[src/rtl/fwd_pkg.sv]
// Shared definitions for the EX-stage operand forwarding logic.
// Provides the operand-mux select encoding and the pipeline shadow-slot
// types so every operand-mux user decodes selects identically.
package fwd_pkg;

    localparam int unsigned REG_W = 5;
    localparam int unsigned SEL_W = 2;
    localparam int unsigned CNT_W = 32;

    typedef logic [SEL_W-1:0] sel_t;

    localparam sel_t SEL_RF   = 2'b00;
    localparam sel_t SEL_WB   = 2'b01;
    localparam sel_t SEL_MEM  = 2'b10;
    localparam sel_t SEL_ZERO = 2'b11;

    // EX shadow slot: needs sources for forwarding and memread for load-use
    typedef struct packed {
        logic             valid;
        logic [REG_W-1:0] rs1;
        logic [REG_W-1:0] rs2;
        logic [REG_W-1:0] rd;
        logic             regwrite;
        logic             memread;
    } ex_slot_t;

    // MEM/WB shadow slot: only the write-back identity matters downstream
    typedef struct packed {
        logic             valid;
        logic [REG_W-1:0] rd;
        logic             regwrite;
    } ret_slot_t;

endpackage

[src/rtl/fwd_sel.sv]
// Per-operand forwarding priority compare.
// Ports:
//   ex_valid            EX slot holds a real instruction
//   rs                  EX source register index for this operand
//   mem_valid/regwrite/rd  MEM slot write-back identity
//   wb_valid/regwrite/rd   WB slot write-back identity
//   sel                 operand mux select (combinational)
module fwd_sel
    import fwd_pkg::*;
(
    input  logic             ex_valid,
    input  logic [REG_W-1:0] rs,
    input  logic             mem_valid,
    input  logic             mem_regwrite,
    input  logic [REG_W-1:0] mem_rd,
    input  logic             wb_valid,
    input  logic             wb_regwrite,
    input  logic [REG_W-1:0] wb_rd,
    output sel_t             sel
);

    logic mem_hit;
    logic wb_hit;

    assign mem_hit = mem_valid && mem_regwrite && (mem_rd == rs);
    assign wb_hit  = wb_valid  && wb_regwrite  && (wb_rd  == rs);

    // x0 reads as constant zero; the younger MEM result beats WB
    always_comb begin
        sel = SEL_RF;
        if (!ex_valid) begin
            sel = SEL_RF;
        end else if (rs == REG_W'(0)) begin
            sel = SEL_ZERO;
        end else if (mem_hit) begin
            sel = SEL_MEM;
        end else if (wb_hit) begin
            sel = SEL_WB;
        end
    end

endmodule

[src/rtl/forward_ctrl.sv]
// Pipeline forwarding and load-use hazard controller.
// Tracks EX/MEM/WB shadow slots and produces EX operand-mux selects plus
// a load-use stall request.
// Ports:
//   clk_i, rst_i (async, active-low)
//   id_valid_i, id_rs1_i, id_rs2_i, id_rd_i, id_regwrite_i, id_memread_i
//   hold_i   freeze all slots
//   flush_i  discard the ID instruction (EX gets a bubble)
//   fwd_a_o, fwd_b_o  operand select codes (combinational from slots)
//   stall_o           load-use stall request (combinational)
//   stall_cnt_o       stall cycle counter, only with FWD_STALL_CNT_EN defined
module forward_ctrl
    import fwd_pkg::*;
(
    input  logic             clk_i,
    input  logic             rst_i,
    input  logic             id_valid_i,
    input  logic [REG_W-1:0] id_rs1_i,
    input  logic [REG_W-1:0] id_rs2_i,
    input  logic [REG_W-1:0] id_rd_i,
    input  logic             id_regwrite_i,
    input  logic             id_memread_i,
    input  logic             hold_i,
    input  logic             flush_i,
    output logic [SEL_W-1:0] fwd_a_o,
    output logic [SEL_W-1:0] fwd_b_o,
    output logic             stall_o
`ifdef FWD_STALL_CNT_EN
    ,
    output logic [CNT_W-1:0] stall_cnt_o
`endif
);

    ex_slot_t  ex_q;
    ret_slot_t mem_q;
    ret_slot_t wb_q;
    ex_slot_t  id_slot;
    sel_t      sel_a;
    sel_t      sel_b;

    // Pack the ID-stage inputs into the EX slot shape
    always_comb begin
        id_slot          = '0;
        id_slot.valid    = id_valid_i;
        id_slot.rs1      = id_rs1_i;
        id_slot.rs2      = id_rs2_i;
        id_slot.rd       = id_rd_i;
        id_slot.regwrite = id_regwrite_i;
        id_slot.memread  = id_memread_i;
    end

    // Load in EX whose result the ID instruction needs next cycle
    assign stall_o = id_valid_i && ex_q.valid && ex_q.memread &&
                     (ex_q.rd != REG_W'(0)) &&
                     ((ex_q.rd == id_rs1_i) || (ex_q.rd == id_rs2_i));

    // Slot pipeline: hold beats flush beats stall; MEM/WB always advance
    always_ff @(posedge clk_i or negedge rst_i) begin
        if (!rst_i) begin
            ex_q  <= '0;
            mem_q <= '0;
            wb_q  <= '0;
        end else if (!hold_i) begin
            ex_q           <= (flush_i || stall_o) ? '0 : id_slot;
            mem_q.valid    <= ex_q.valid;
            mem_q.rd       <= ex_q.rd;
            mem_q.regwrite <= ex_q.regwrite;
            wb_q           <= mem_q;
        end
    end

    fwd_sel u_sel_a (
        .ex_valid     (ex_q.valid),
        .rs           (ex_q.rs1),
        .mem_valid    (mem_q.valid),
        .mem_regwrite (mem_q.regwrite),
        .mem_rd       (mem_q.rd),
        .wb_valid     (wb_q.valid),
        .wb_regwrite  (wb_q.regwrite),
        .wb_rd        (wb_q.rd),
        .sel          (sel_a)
    );

    fwd_sel u_sel_b (
        .ex_valid     (ex_q.valid),
        .rs           (ex_q.rs2),
        .mem_valid    (mem_q.valid),
        .mem_regwrite (mem_q.regwrite),
        .mem_rd       (mem_q.rd),
        .wb_valid     (wb_q.valid),
        .wb_regwrite  (wb_q.regwrite),
        .wb_rd        (wb_q.rd),
        .sel          (sel_b)
    );

    assign fwd_a_o = sel_a;
    assign fwd_b_o = sel_b;

`ifdef FWD_STALL_CNT_EN
    logic [CNT_W-1:0] stall_cnt_q;

    // Saturating count of cycles actually lost to load-use stalls
    always_ff @(posedge clk_i or negedge rst_i) begin
        if (!rst_i) begin
            stall_cnt_q <= '0;
        end else if (!hold_i && stall_o && (stall_cnt_q != '1)) begin
            stall_cnt_q <= stall_cnt_q + CNT_W'(1);
        end
    end

    assign stall_cnt_o = stall_cnt_q;
`endif

endmodule

[config.mk]
export PLATFORM = asap7
export DESIGN_NAME = forward_ctrl
export DESIGN_NICKNAME = d
export VERILOG_FILES = /design/src/rtl/fwd_pkg.sv /design/src/rtl/fwd_sel.sv /design/src/rtl/forward_ctrl.sv
export SDC_FILE = /design/constraint.sdc
export NUM_CORES = 1
export LEC_CHECK = 0
export ABC_AREA = 0
export BUFFER_PORTS_ARGS = -buffer_cell BUFx2_ASAP7_75t_R
export CORE_MARGIN = 1
export CORE_UTILIZATION = 25
export CORNER = BC
export DETAILED_ROUTE_END_ITERATION = 8
export GPL_TIMING_DRIVEN = 1
export MAX_ROUTING_LAYER = M5
export SETUP_SLACK_MARGIN = 20.0
export SYNTH_ARGS = -nofsm -noshare
export SYNTH_HDL_FRONTEND = slang
export SYNTH_SLANG_ARGS = --single-unit
[constraint.sdc]
# times in ps, capacitances in fF
create_clock -name clk_i -period 330 [get_ports clk_i]
set_input_delay 99 -clock clk_i [delete_from_list [all_inputs] [get_ports clk_i]]
set_output_delay 99 -clock clk_i [all_outputs]
set_load 0.5 [all_outputs]
* Word-level counts from Yosys, hierarchy flattened
Cells that the tools add are included.
** Operators by class
- Equality and inequality tests :: 6
- Muxes and demuxes :: 9
- Reduce and logical (&&, ||, !) cells :: 15
** Operators with widths (count)
- 5-bit equality test :: 6
- 18-bit two-way mux :: 1
- 2-bit two-way mux :: 6
- 1-bit logical AND :: 10
- 5-bit logical NOT :: 2
- 5-bit nonzero test :: 1
- 1-bit logical OR :: 2
- 1-bit two-way mux :: 2
** Word-level totals
- Register bits after elaboration :: 32
- Input bits :: 22
- Output and inout port bits :: 5
- Word-level logic and storage cells :: 42

* Depth between registers and ports, before layout
Gate-level depths: netlist of the first run.
- Word-level depth :: 6
- Depth in mapped cells :: 5
- Mapped depth without buffers :: 5

* Cells and area by module
Synthesis of the first run repeated with hierarchy kept, for this count alone.
** Unflattened totals
- Cells, all modules :: 185
- Area total of the unflattened synthesis :: 27.338 um2
** By module, submodules not included
- forward_ctrl :: times used 1, cells an instance 145, area an instance 22.001 um2, seq. area each 12.131 um2
- fwd_sel :: times used 2, cells an instance 20, area an instance 2.668 um2, seq. area each 0.000 um2

* Worst setup path before layout of the first run
OpenSTA, ideal clock, no wires.
- Kind :: input -> output
- From :: input port id_rs1_i[0]
- To :: output port stall_o
- Data arrival time :: 199.8 ps
- Data required time :: 231.0 ps
- Path slack :: 31.2 ps
- Cell stages on the path :: 5
- Path buffers :: 1
- Path through :: XNOR2x2 -> OR5x1 -> AO21x2 -> BUFx6f -> INVx1
** On the way
- Word-level cells in the longest chain between the ends :: 3
** RTL lines
- from (decl) :: line forward_ctrl.sv:18 : input logic [REG_W-1:0] id_rs1_i,
- 5-bit equality test :: line forward_ctrl.sv:55 : ((ex_q.rd == id_rs1_i) || (ex_q.rd == id_rs2_i));
- 1-bit logical OR :: line forward_ctrl.sv:55
- 1-bit logical AND :: line forward_ctrl.sv:54 : (ex_q.rd != REG_W'(0)) &&
- to (decl) :: line forward_ctrl.sv:27 : output logic stall_o
Every way passes these cells.

* Final worst setup path of the first run
- From :: register mem_q[4] (netlist bit)
- To :: output port fwd_b_o[0]
** On the way
- Word-level cells in the longest chain between the ends :: 5
** RTL lines
- from (decl) :: line forward_ctrl.sv:35 : ret_slot_t mem_q;
- 5-bit equality test :: line fwd_sel.sv:25 : assign mem_hit = mem_valid && mem_regwrite && (mem_rd == rs);
- 1-bit logical AND :: line fwd_sel.sv:25
- 2-bit two-way mux :: line fwd_sel.sv:35 : end else if (mem_hit) begin
- 2-bit two-way mux :: line fwd_sel.sv:33 : end else if (rs == REG_W'(0)) begin
- 2-bit two-way mux :: line fwd_sel.sv:31 : if (!ex_valid) begin
- to (decl) :: line forward_ctrl.sv:26 : output logic [SEL_W-1:0] fwd_b_o,
Every way passes these cells.

==> impl_metrics.ini, run 1 <==
[outcome]
run_status = finished, final reports clean

[sta]
tns_ps = 0
worst_pin_slew_ps = 108.0
fin_crit_ps = 311.1
rsz0062_at_grt = true
fmax_mhz = 3215
period_share = 0.9426
setup_ws_ps = 18.93
hold_viol_final = 0
fin_skew_ps = 3.518
max_slew_margin = 0.6624
setup_viol = 0
finalMaxSlewViolations = 0

[setup_path]
arrival_ps = 212
setup.worst_path.end = fwd_b_o[0]
worstPathRequired_ps = 231
critPathKind = register to output port
start_kind = register
endpoint_kind = output port
reg2regPathDepth = 5
rrSetupSlack_ps = 139
cp_max_fo = 3
rr_startpoint = ex_q[2]
crit_path_start = mem_q[4]
timing.rr.end = ex_q[15]

[yosys]
synth_cells = 169
yosys_register_bits = 32
synthTopCellsByArea = DFFASRHQNx1, XNOR2x2, AO32x1, XOR2x2, AND2x2
synth_top_area_share = 0.4609
syn-cell-area_um2 = 26.32
synthSimpleGateAreaFrac = 0.1330
yosysWarnings = 1
yosys.area_share.adder = 0
avgSynthCellArea_um2 = 0.1557
yosysSeqAreaShare = 0.4609
yosys.area.top_type = DFFASRHQNx1
synth_xor_area_frac = 0.1706
synth_comb_area_leader = compound AO/OA/AOI/OAI gates
synth_compound_area_frac = 0.1717
ys_types = 20

[routing]
drc = 0
drt_iter0_markers = 50
ant_nets = 0
viasPerCell = 5.677
wl_per_cell_um = 1.722
wirelength_um = 544
first_pass_iters = 2
vias = 1794

[floorplanning]
start_util = 0.2581
num_io_pins = 27
floorplan.die_area_um2 = 150.3
die_h_um = 12.26
core_um2 = 102.0
die_w_um = 12.26
row_count = 37

[cells_and_area]
drive_gt1_frac = 0.4256
syn_to_final_growth_pct = 26.15
regArea_um2 = 12.13
antenna_cells = 0
nNetsFinal = 263
multi_input_area_um2 = 12.51
fill_cells = 488

[placement]
place_hpwl_um = 397.8
dp_slack_ps = 23.69
port_buffers = 26
place.gp.congestion = 0.5951

[power_and_ir_drop]
seqPwrFrac = 0.427
finalPower_mw = 0.3343
internal_power_mw = 0.2305
power.net_switching_mw = 0.1038
power_frac_clock = 0.268
ir_worst_vdd_mv = 2.164
power.density_nw_per_um2 = 10070
power_leakage_nw = 16.72
swShare = 0.3105
pwr-share-comb = 0.305

[clock_network]
cts.clk_slew.worst_paths_ps = 23
clockRootBuffer = BUFx2
cts_num_sinks = 32
cts_tree = done
ctsHtreeMaxLevel = 2
clock_latency_ps = 37
cts_buffers = 5
cts_hold_buf = 0
clockBufferDepth = 2

[global_route]
m3_usage = 0.08804
grt-ovfl-total = 0
grt_pass1_vias = 1739
grt_use_m2 = 0.1104
grt_use_total = 0.06035
grt_first_pass_wirelength_um = 872
busiest_layer = M2
use_m4 = 0.01283
grt_max_degree = 35

[job]
maxCapViolCount = 0

[hold_path]
hold_path_class = register to register
==> worst max-delay path, stage by stage, from the launching register on <==
cell         delay (ps)
DFFASRHQNx1          53
XOR2x2               23
OR4x1                26
OR4x1                29
AND3x1               14
OA21x2               16
BUFx3                12
==> timing repair <==
action                                  4_1_cts  5_1_grt
cloned                                        0        0
setup buffers                                13        0
hold endpoints to repair                      0        0
pin swaps                                     8        5
endpoints found under the setup margin        2        4
resized for setup                             2        2
==> state kept, by name, indices dropped and copies added (netlist names) <==
| signal | cells |
|---|---|
| ex_q | 18 |
| mem_q | 7 |
| wb_q | 7 |
==> final cells by class <==
type                       instances  area share
clock buffer                       8     0.02064
inverter                          24     0.03162
multi-input combinational        105      0.3768
sequential                        32      0.3654
tap                               74     0.06500
tie                               32     0.04216
timing repair buffer              41     0.09837
==> how the worst min path moves through the flow <==
| stage | endpoint | slack [ps] | depth (start not counted) | startpoint |
|---|---|---|---|---|
| after floorplan | wb_q[0] | 43 | 1 | mem_q[0] |
| after global placement | ex_q[1] | 46 | 2 | ex_q[1] |
| after detailed placement | wb_q[6] | 46 | 1 | mem_q[6] |
| after CTS | wb_q[6] | 47 | 1 | mem_q[6] |
| after global routing | wb_q[6] | 49 | 1 | mem_q[6] |
| final | wb_q[6] | 47 | 1 | mem_q[6] |
==> cells by family (layout without fill, tap and decap cells) <==
family                 count (synthesis)  in the layout
AND/OR/NAND/NOR                       37             37
AO/OA/AOI/OAI                         40             40
XOR/XNOR                              28             28
buffers and inverters                 31             73
flip-flops                            32             32
other                                  1             32
==> through the flow <==
step / cell area, µm² / util / instances / hold slack (ps)
2_1_floorplan: 27.67 / - / 200 / 43.13
3_3_place_gp: 31.32 / 0.3072 / 295 / 46.28
3_5_place_dp: 31.32 / 0.3072 / 295 / 46.36
4_1_cts: 33.17 / 0.3253 / 316 / 46.53
5_1_grt: 33.20 / 0.3256 / 316 / 48.73
6_report: 33.20 / 0.3256 / 316 / 46.85
==> cell usage after synthesis <==
cell         number
AND2x2           14
AND3x1            1
AND4x1            3
AND5x1            3
AO21x2            1
AO32x1           18
AOI21x1           9
AOI22x1           1
BUFx2             6
BUFx6f            1
DFFASRHQNx1      32
INVx1            24
NAND2x1           7
NOR2x1            2
OA21x2           11
OR4x1             5
OR5x1             2
TIEHIx1           1
XNOR2x2          18
XOR2x2           10
==> power groups by stage <==
stage | Combinational (mW) | Clock, mW | Sequential, mW
floorplan | 0.0753 | 0 | 0.147
global placement | 0.0895 | 0 | 0.150
detailed placement | 0.0902 | 0 | 0.150
CTS | 0.102 | 0.0907 | 0.143
global route | 0.107 | 0.0953 | 0.144
finish | 0.102 | 0.0897 | 0.143
==> cells in the final DEF (no fill, tap or decap), drive strengths merged, types with 7 or more instances in the layout <==
| cell | n |
|---|---|
| AND2 | 14 |
| AO32 | 18 |
| AOI21 | 9 |
| BUF | 49 |
| DFFASRHQN | 32 |
| INV | 24 |
| NAND2 | 7 |
| OA21 | 11 |
| TIEHI | 32 |
| XNOR2 | 18 |
| XOR2 | 10 |
==> routing by layer <==
layer	share of wire	wire, µm
M7	0	0
M6	0	0
M5	0.031	17
M4	0.055	30
M3	0.49	266
M2	0.42	231
Note: power is estimated with default switching activity, not from simulation.
==> run 2: changes to the inputs <==
==> constraint.sdc (replaced) <==
# times in ps, capacitances in fF
create_clock -name clk_i -period 310 [get_ports clk_i]
set_input_delay 93 -clock clk_i [delete_from_list [all_inputs] [get_ports clk_i]]
set_output_delay 93 -clock clk_i [all_outputs]
set_load 0.5 [all_outputs]
==> run 2 against run 1 <==
Clock skew fell by 0.72 ps. Routed wire length fell by 2.6%. Combinational power up 8%. Clock power grew 11%. Sequential cell count unchanged. Critical path type unchanged. Highest routed layer unchanged. Largest power group unchanged.
==> impl_metrics.ini, run 2 (same netlist as run 1, synthesis figures left out) <==
[cells_and_area]
drive_gt1_frac = 0.4274
stdcell_area_um2 = 33.69
largest_reg_flops = 18
regMostFlops = ex_q
fin_cells = 315
nNetsFinal = 263
antenna_cells = 0
syn_to_final_growth_pct = 28.03
largest_registers = ex_q (18), mem_q (7), wb_q (7)
final_cell_mix = DFFASRHQNx1, TIEHIx1, INVx1, BUFx3

[hold_path]
min_delay_path_depth = 2
hp-start = ex_q[1]
holdPathEnd = ex_q[1]
hold_path_class = register to register

[clock_network]
clockBufferDepth = 2
cts.clk_slew.worst_paths_ps = 21
clockRootBuffer = BUFx2
cts_tree = done
cts_num_sinks = 32
ctsHtreeMaxLevel = 2
cts_buffers = 5
clock_latency_ps = 37
cts_hold_buf = 0

[setup_path]
max_stage_delay_ps = 53
reg2regPathDepth = 5
cp_common_cell = OR4x1
worstPathRequired_ps = 217
start_kind = register
cp_slowest_cell = DFFASRHQNx1
timing.rr.end = ex_q[14]
cp_max_fo = 3
critPathKind = register to output port
crit_chain = XOR2x2 > OR4x1 > OR4x1 > AND3x1 > OA21x2 > BUFx3
arrival_ps = 210
rr_startpoint = ex_q[2]
endpoint_kind = output port
rrSetupSlack_ps = 121

[routing]
ant_nets = 0
drt_iter0_markers = 54
dr_wl_m3_um = 259
wl_per_cell_um = 1.683
wirelength_m2_um = 221
viasPerCell = 5.568
first_pass_iters = 4
dr_wl_m4_um = 32
drc = 0
vias = 1754
wirelength_um = 530

[placement]
place.gp.congestion = 0.5945
place_inst = 296
port_buffers = 26
placed_area_um2 = 31.41
place_hpwl_um = 388.4

[floorplanning]
floorplan.die_area_um2 = 150.3
die_h_um = 12.26
die_w_um = 12.26
start_util = 0.2581
row_count = 37
core_um2 = 102.0
num_io_pins = 27

[global_route]
grt_first_pass_wirelength_um = 848
grt_pass1_vias = 1720
grt_max_degree = 41
grt_use_total = 0.05878
grt-ovfl-total = 0

[outcome]
run_status = finished, final reports clean

[power_and_ir_drop]
power.density_nw_per_um2 = 10750
ir_worst_vdd_mv = 2.317
power_leakage_nw = 17.33

[sta]
hold_viol_final = 0
worst_pin_slew_ps = 106.2
fmax_mhz = 3295
setup_viol = 0
finalMaxSlewViolations = 0
fin_skew_ps = 2.794
period_share = 0.9790
max_slew_margin = 0.6680
fin_crit_ps = 303.5
rsz0062_at_grt = true

[job]
maxCapViolCount = 0
run 2: final cells by class:
class                           instances  area (µm²)
Tap cell                               74       2.158
Fill cell                             498       68.26
Tie cell                               32       1.400
Multi-Input combinational cell        105       12.51
Sequential cell                        32       12.13
Timing Repair Buffer                   41       3.718
Clock buffer                            7      0.7144
Inverter                               24       1.064
run 2: what timing repair did:
action / 4_1_cts / 5_1_grt
gates resized for setup: 17 / 5
endpoints found under the setup margin: 5 / 5
setup buffers: 12 / 0
pin swaps: 17 / 6
run 2: worst max-delay path by stage:
stage | endpoint | slack [ps] | startpoint | cells past startpoint
final | fwd_b_o[0] | 7 | mem_q[1] | 6
after global placement | stall_o | 16 | id_rs2_i[0] | 6
after global routing | fwd_b_o[0] | -2 | mem_q[1] | 6
after CTS | fwd_a_o[0] | 5 | mem_q[5] | 6
after floorplan | stall_o | 23 | id_rs1_i[0] | 5
after detailed placement | stall_o | 16 | id_rs2_i[0] | 6
run 2: routing by layer:
| metal | vias to the layer above | GRT usage | share of wire |
|---|---|---|---|
| M4 | 19 | 0.01203 | 0.060 |
| M6 | 0 | - | 0 |
| M2 | 962 | 0.1015 | 0.42 |
| M7 | - | - | 0 |
| M1 | 694 | - | - |
| M3 | 79 | 0.09130 | 0.49 |
| M5 | 0 | 0.01465 | 0.032 |
run 2: power breakdown:
| group | internal, mW | switching, mW |
|---|---|---|
| clock network | 0.0506 | 0.0493 |
| logic | 0.0683 | 0.0421 |
| registers | 0.135 | 0.0170 |
| total | 0.254 | 0.108 |
run 2: metrics by stage:
stage / util / setup slack, ps / power [mW] / hold slack (ps) / TNS (ps)
after floorplan: - / 23.24 / 0.2364 / 43.13 / 0
after global placement: 0.3080 / 15.94 / 0.2557 / 46.29 / 0
after detailed placement: 0.3080 / 16.14 / 0.2562 / 46.55 / 0
after CTS: 0.3283 / 4.835 / 0.3635 / 46.73 / 0
after global routing: 0.3305 / -1.812 / 0.3748 / 48.43 / -2.717
final: 0.3305 / 6.511 / 0.3622 / 46.85 / 0
run 2: critical path: cells and delay by family (launching register included):
family | cells | cell delay (ps)
and+or+nand+nor | 3 | 69
DFF | 1 | 53
xor gates and xnor gates | 1 | 23
AOI/OAI and AO/OA | 1 | 16
buffers and inverters | 1 | 12
==> run 3: changes to the inputs <==
--- a/config.mk
+++ b/config.mk
@@ -10,6 +10,7 @@
 export CORE_MARGIN = 1
 export CORE_UTILIZATION = 25
 export CORNER = BC
+export CTS_BUF_LIST = BUFx16f_ASAP7_75t_R
 export DETAILED_ROUTE_END_ITERATION = 8
 export GPL_TIMING_DRIVEN = 1
 export MAX_ROUTING_LAYER = M5
==> run 3 against run 2 <==
Count of clock-buffer cells in the layout fell by 2. Global-route usage about the same. Clock skew fell by 1.0 ps. Non-clock buffer count is the same. Register-to-register slack gained 2 ps. Highest routed layer unchanged.
==> impl_metrics.ini, run 3 (same netlist as run 1, synthesis figures left out) <==
[floorplanning]
row_count = 37
core_um2 = 102.0
start_util = 0.2581
floorplan.die_area_um2 = 150.3
die_h_um = 12.26
num_io_pins = 27
die_w_um = 12.26

[power_and_ir_drop]
finalPower_mw = 0.4779
power_frac_clock = 0.448
swShare = 0.2615
power.net_switching_mw = 0.1250
power.density_nw_per_um2 = 13820
ir_worst_vdd_mv = 4.100
pwr-share-comb = 0.230
seqPwrFrac = 0.322
power_leakage_nw = 18.37
internal_power_mw = 0.3529

[clock_network]
clockRootBuffer = BUFx16f
clock_latency_ps = 31
cts_buffers = 5
clockBufferDepth = 2
cts_tree = done
ctsHtreeMaxLevel = 2
cts_num_sinks = 32
cts.clk_slew.worst_paths_ps = 7

[routing]
viasPerCell = 5.648
first_pass_iters = 3
wirelength_um = 532
vias = 1779
wl_per_cell_um = 1.689
drt_iter0_markers = 34
drc = 0
ant_nets = 0

[placement]
port_buffers = 26
place.gp.congestion = 0.5945
place_hpwl_um = 388.4
place_inst = 296
placed_area_um2 = 31.41

[cells_and_area]
largest_reg_flops = 18
nNetsFinal = 263
multi_input_area_um2 = 12.51
fin_cells = 315
stdcell_area_um2 = 34.58
regMostFlops = ex_q
final_cell_mix = DFFASRHQNx1, TIEHIx1, INVx1, BUFx3
antenna_cells = 0
largest_registers = ex_q (18), mem_q (7), wb_q (7)
syn_to_final_growth_pct = 31.41
regArea_um2 = 12.13
drive_gt1_frac = 0.4274
fill_cells = 496

[sta]
finalMaxSlewViolations = 0
period_share = 0.9510
setup_viol = 0
tns_ps = 0
max_slew_margin = 0.6593
fin_skew_ps = 1.773
fin_crit_ps = 294.8
worst_pin_slew_ps = 109.0
fmax_mhz = 3392
rsz0062_at_grt = true
hold_viol_final = 0

[setup_path]
arrival_ps = 202
critPathKind = register to output port
max_stage_delay_ps = 49
worstPathRequired_ps = 217
cp_common_cell = OR4x1
cp_max_fo = 3
start_kind = register
endpoint_kind = output port
critPathBufInv = 1
cp_slowest_cell = DFFASRHQNx1
crit_family = simple AND/OR/NAND/NOR gates
crit_chain = XOR2x2 > OR4x1 > OR4x1 > AND3x1 > OA21x2 > BUFx3

[outcome]
run_status = finished, final reports clean

[job]
maxCapViolCount = 0

[global_route]
grt_first_pass_wirelength_um = 851
grt_pass1_vias = 1726
grt-ovfl-total = 0
grt_max_degree = 41
grt_use_total = 0.05909

[hold_path]
hold_path_class = register to register
-- run 3: cell types whose count changed in the layout (fill, tap and decap cells not counted) --
cell / change
BUFx8: -2
BUFx2: -5
BUFx6f: +1
BUFx12f: -1
BUFx16f: +5
INVx2: +2
-- run 3: layout make-up --
class | instances | share of cell area
multi-input cells | 105 | 0.3617
flip-flops and latches | 32 | 0.3508
repair buffers | 41 | 0.1041
well taps | 74 | 0.06239
clock buffers | 5 | 0.04637
tie cells | 32 | 0.04047
inverters | 24 | 0.03078
clock inverters | 2 | 0.003373
-- run 3: power by group through the flow --
stage | clock [mW] | sequential [mW] | combinational, mW
2_1_floorplan | 0 | 0.156 | 0.0801
3_3_place_gp | 0 | 0.159 | 0.0967
3_5_place_dp | 0 | 0.159 | 0.0972
4_1_cts | 0.217 | 0.154 | 0.109
5_1_grt | 0.222 | 0.155 | 0.115
6_report | 0.214 | 0.154 | 0.110
-- run 3: tightest hold or removal path: cells and delay by family (launching register included) --
kind / cells / cell delay (ps)
buffers and inverters: 1 / 7
DFF: 1 / 37
AOI/OAI and AO/OA: 1 / 14
-- run 3: per-stage QoR --
stage	setup slack, ps	utilization	hold WS (ps)
after floorplan	23.24	-	43.13
after global placement	15.94	0.3080	46.29
after detailed placement	16.14	0.3080	46.55
after CTS	14.73	0.3378	46.84
after global routing	9.859	0.3392	48.31
final	15.19	0.3392	47.10
-- run 3: path summary, 6_finish.rpt --
kind / from / to / slack [ps] / cells past startpoint
worst max-delay path: mem_q[4] / fwd_b_o[0] / 15 / 6
worst min-delay path: ex_q[1] / ex_q[1] / 47 / 2
worst max register to register: ex_q[2] / ex_q[14] / 123 / 5
worst min register to register: ex_q[1] / ex_q[1] / 47 / 2
max in group asynchronous: rst_i / ex_q[14] / 208 / 1
min in group asynchronous: rst_i / ex_q[6] / 77 / 1
-- run 3: what timing repair did --
action	CTS	global route
setup endpoints to repair	3	5
resized for setup	14	7
hold buffers	0	0
setup buffers	12	0
hold endpoints to repair	0	0
pin swaps	17	11
-- run 3: layer usage --
metal  global-route usage  wire length (µm)  vias up
M1                      -                 -      694
M2                 0.1012               215      973
M3                0.09211               262       92
M4                0.01256                37       20
M5                0.01465                16        0
M6                      -                 0        0
M7                      -                 0        -
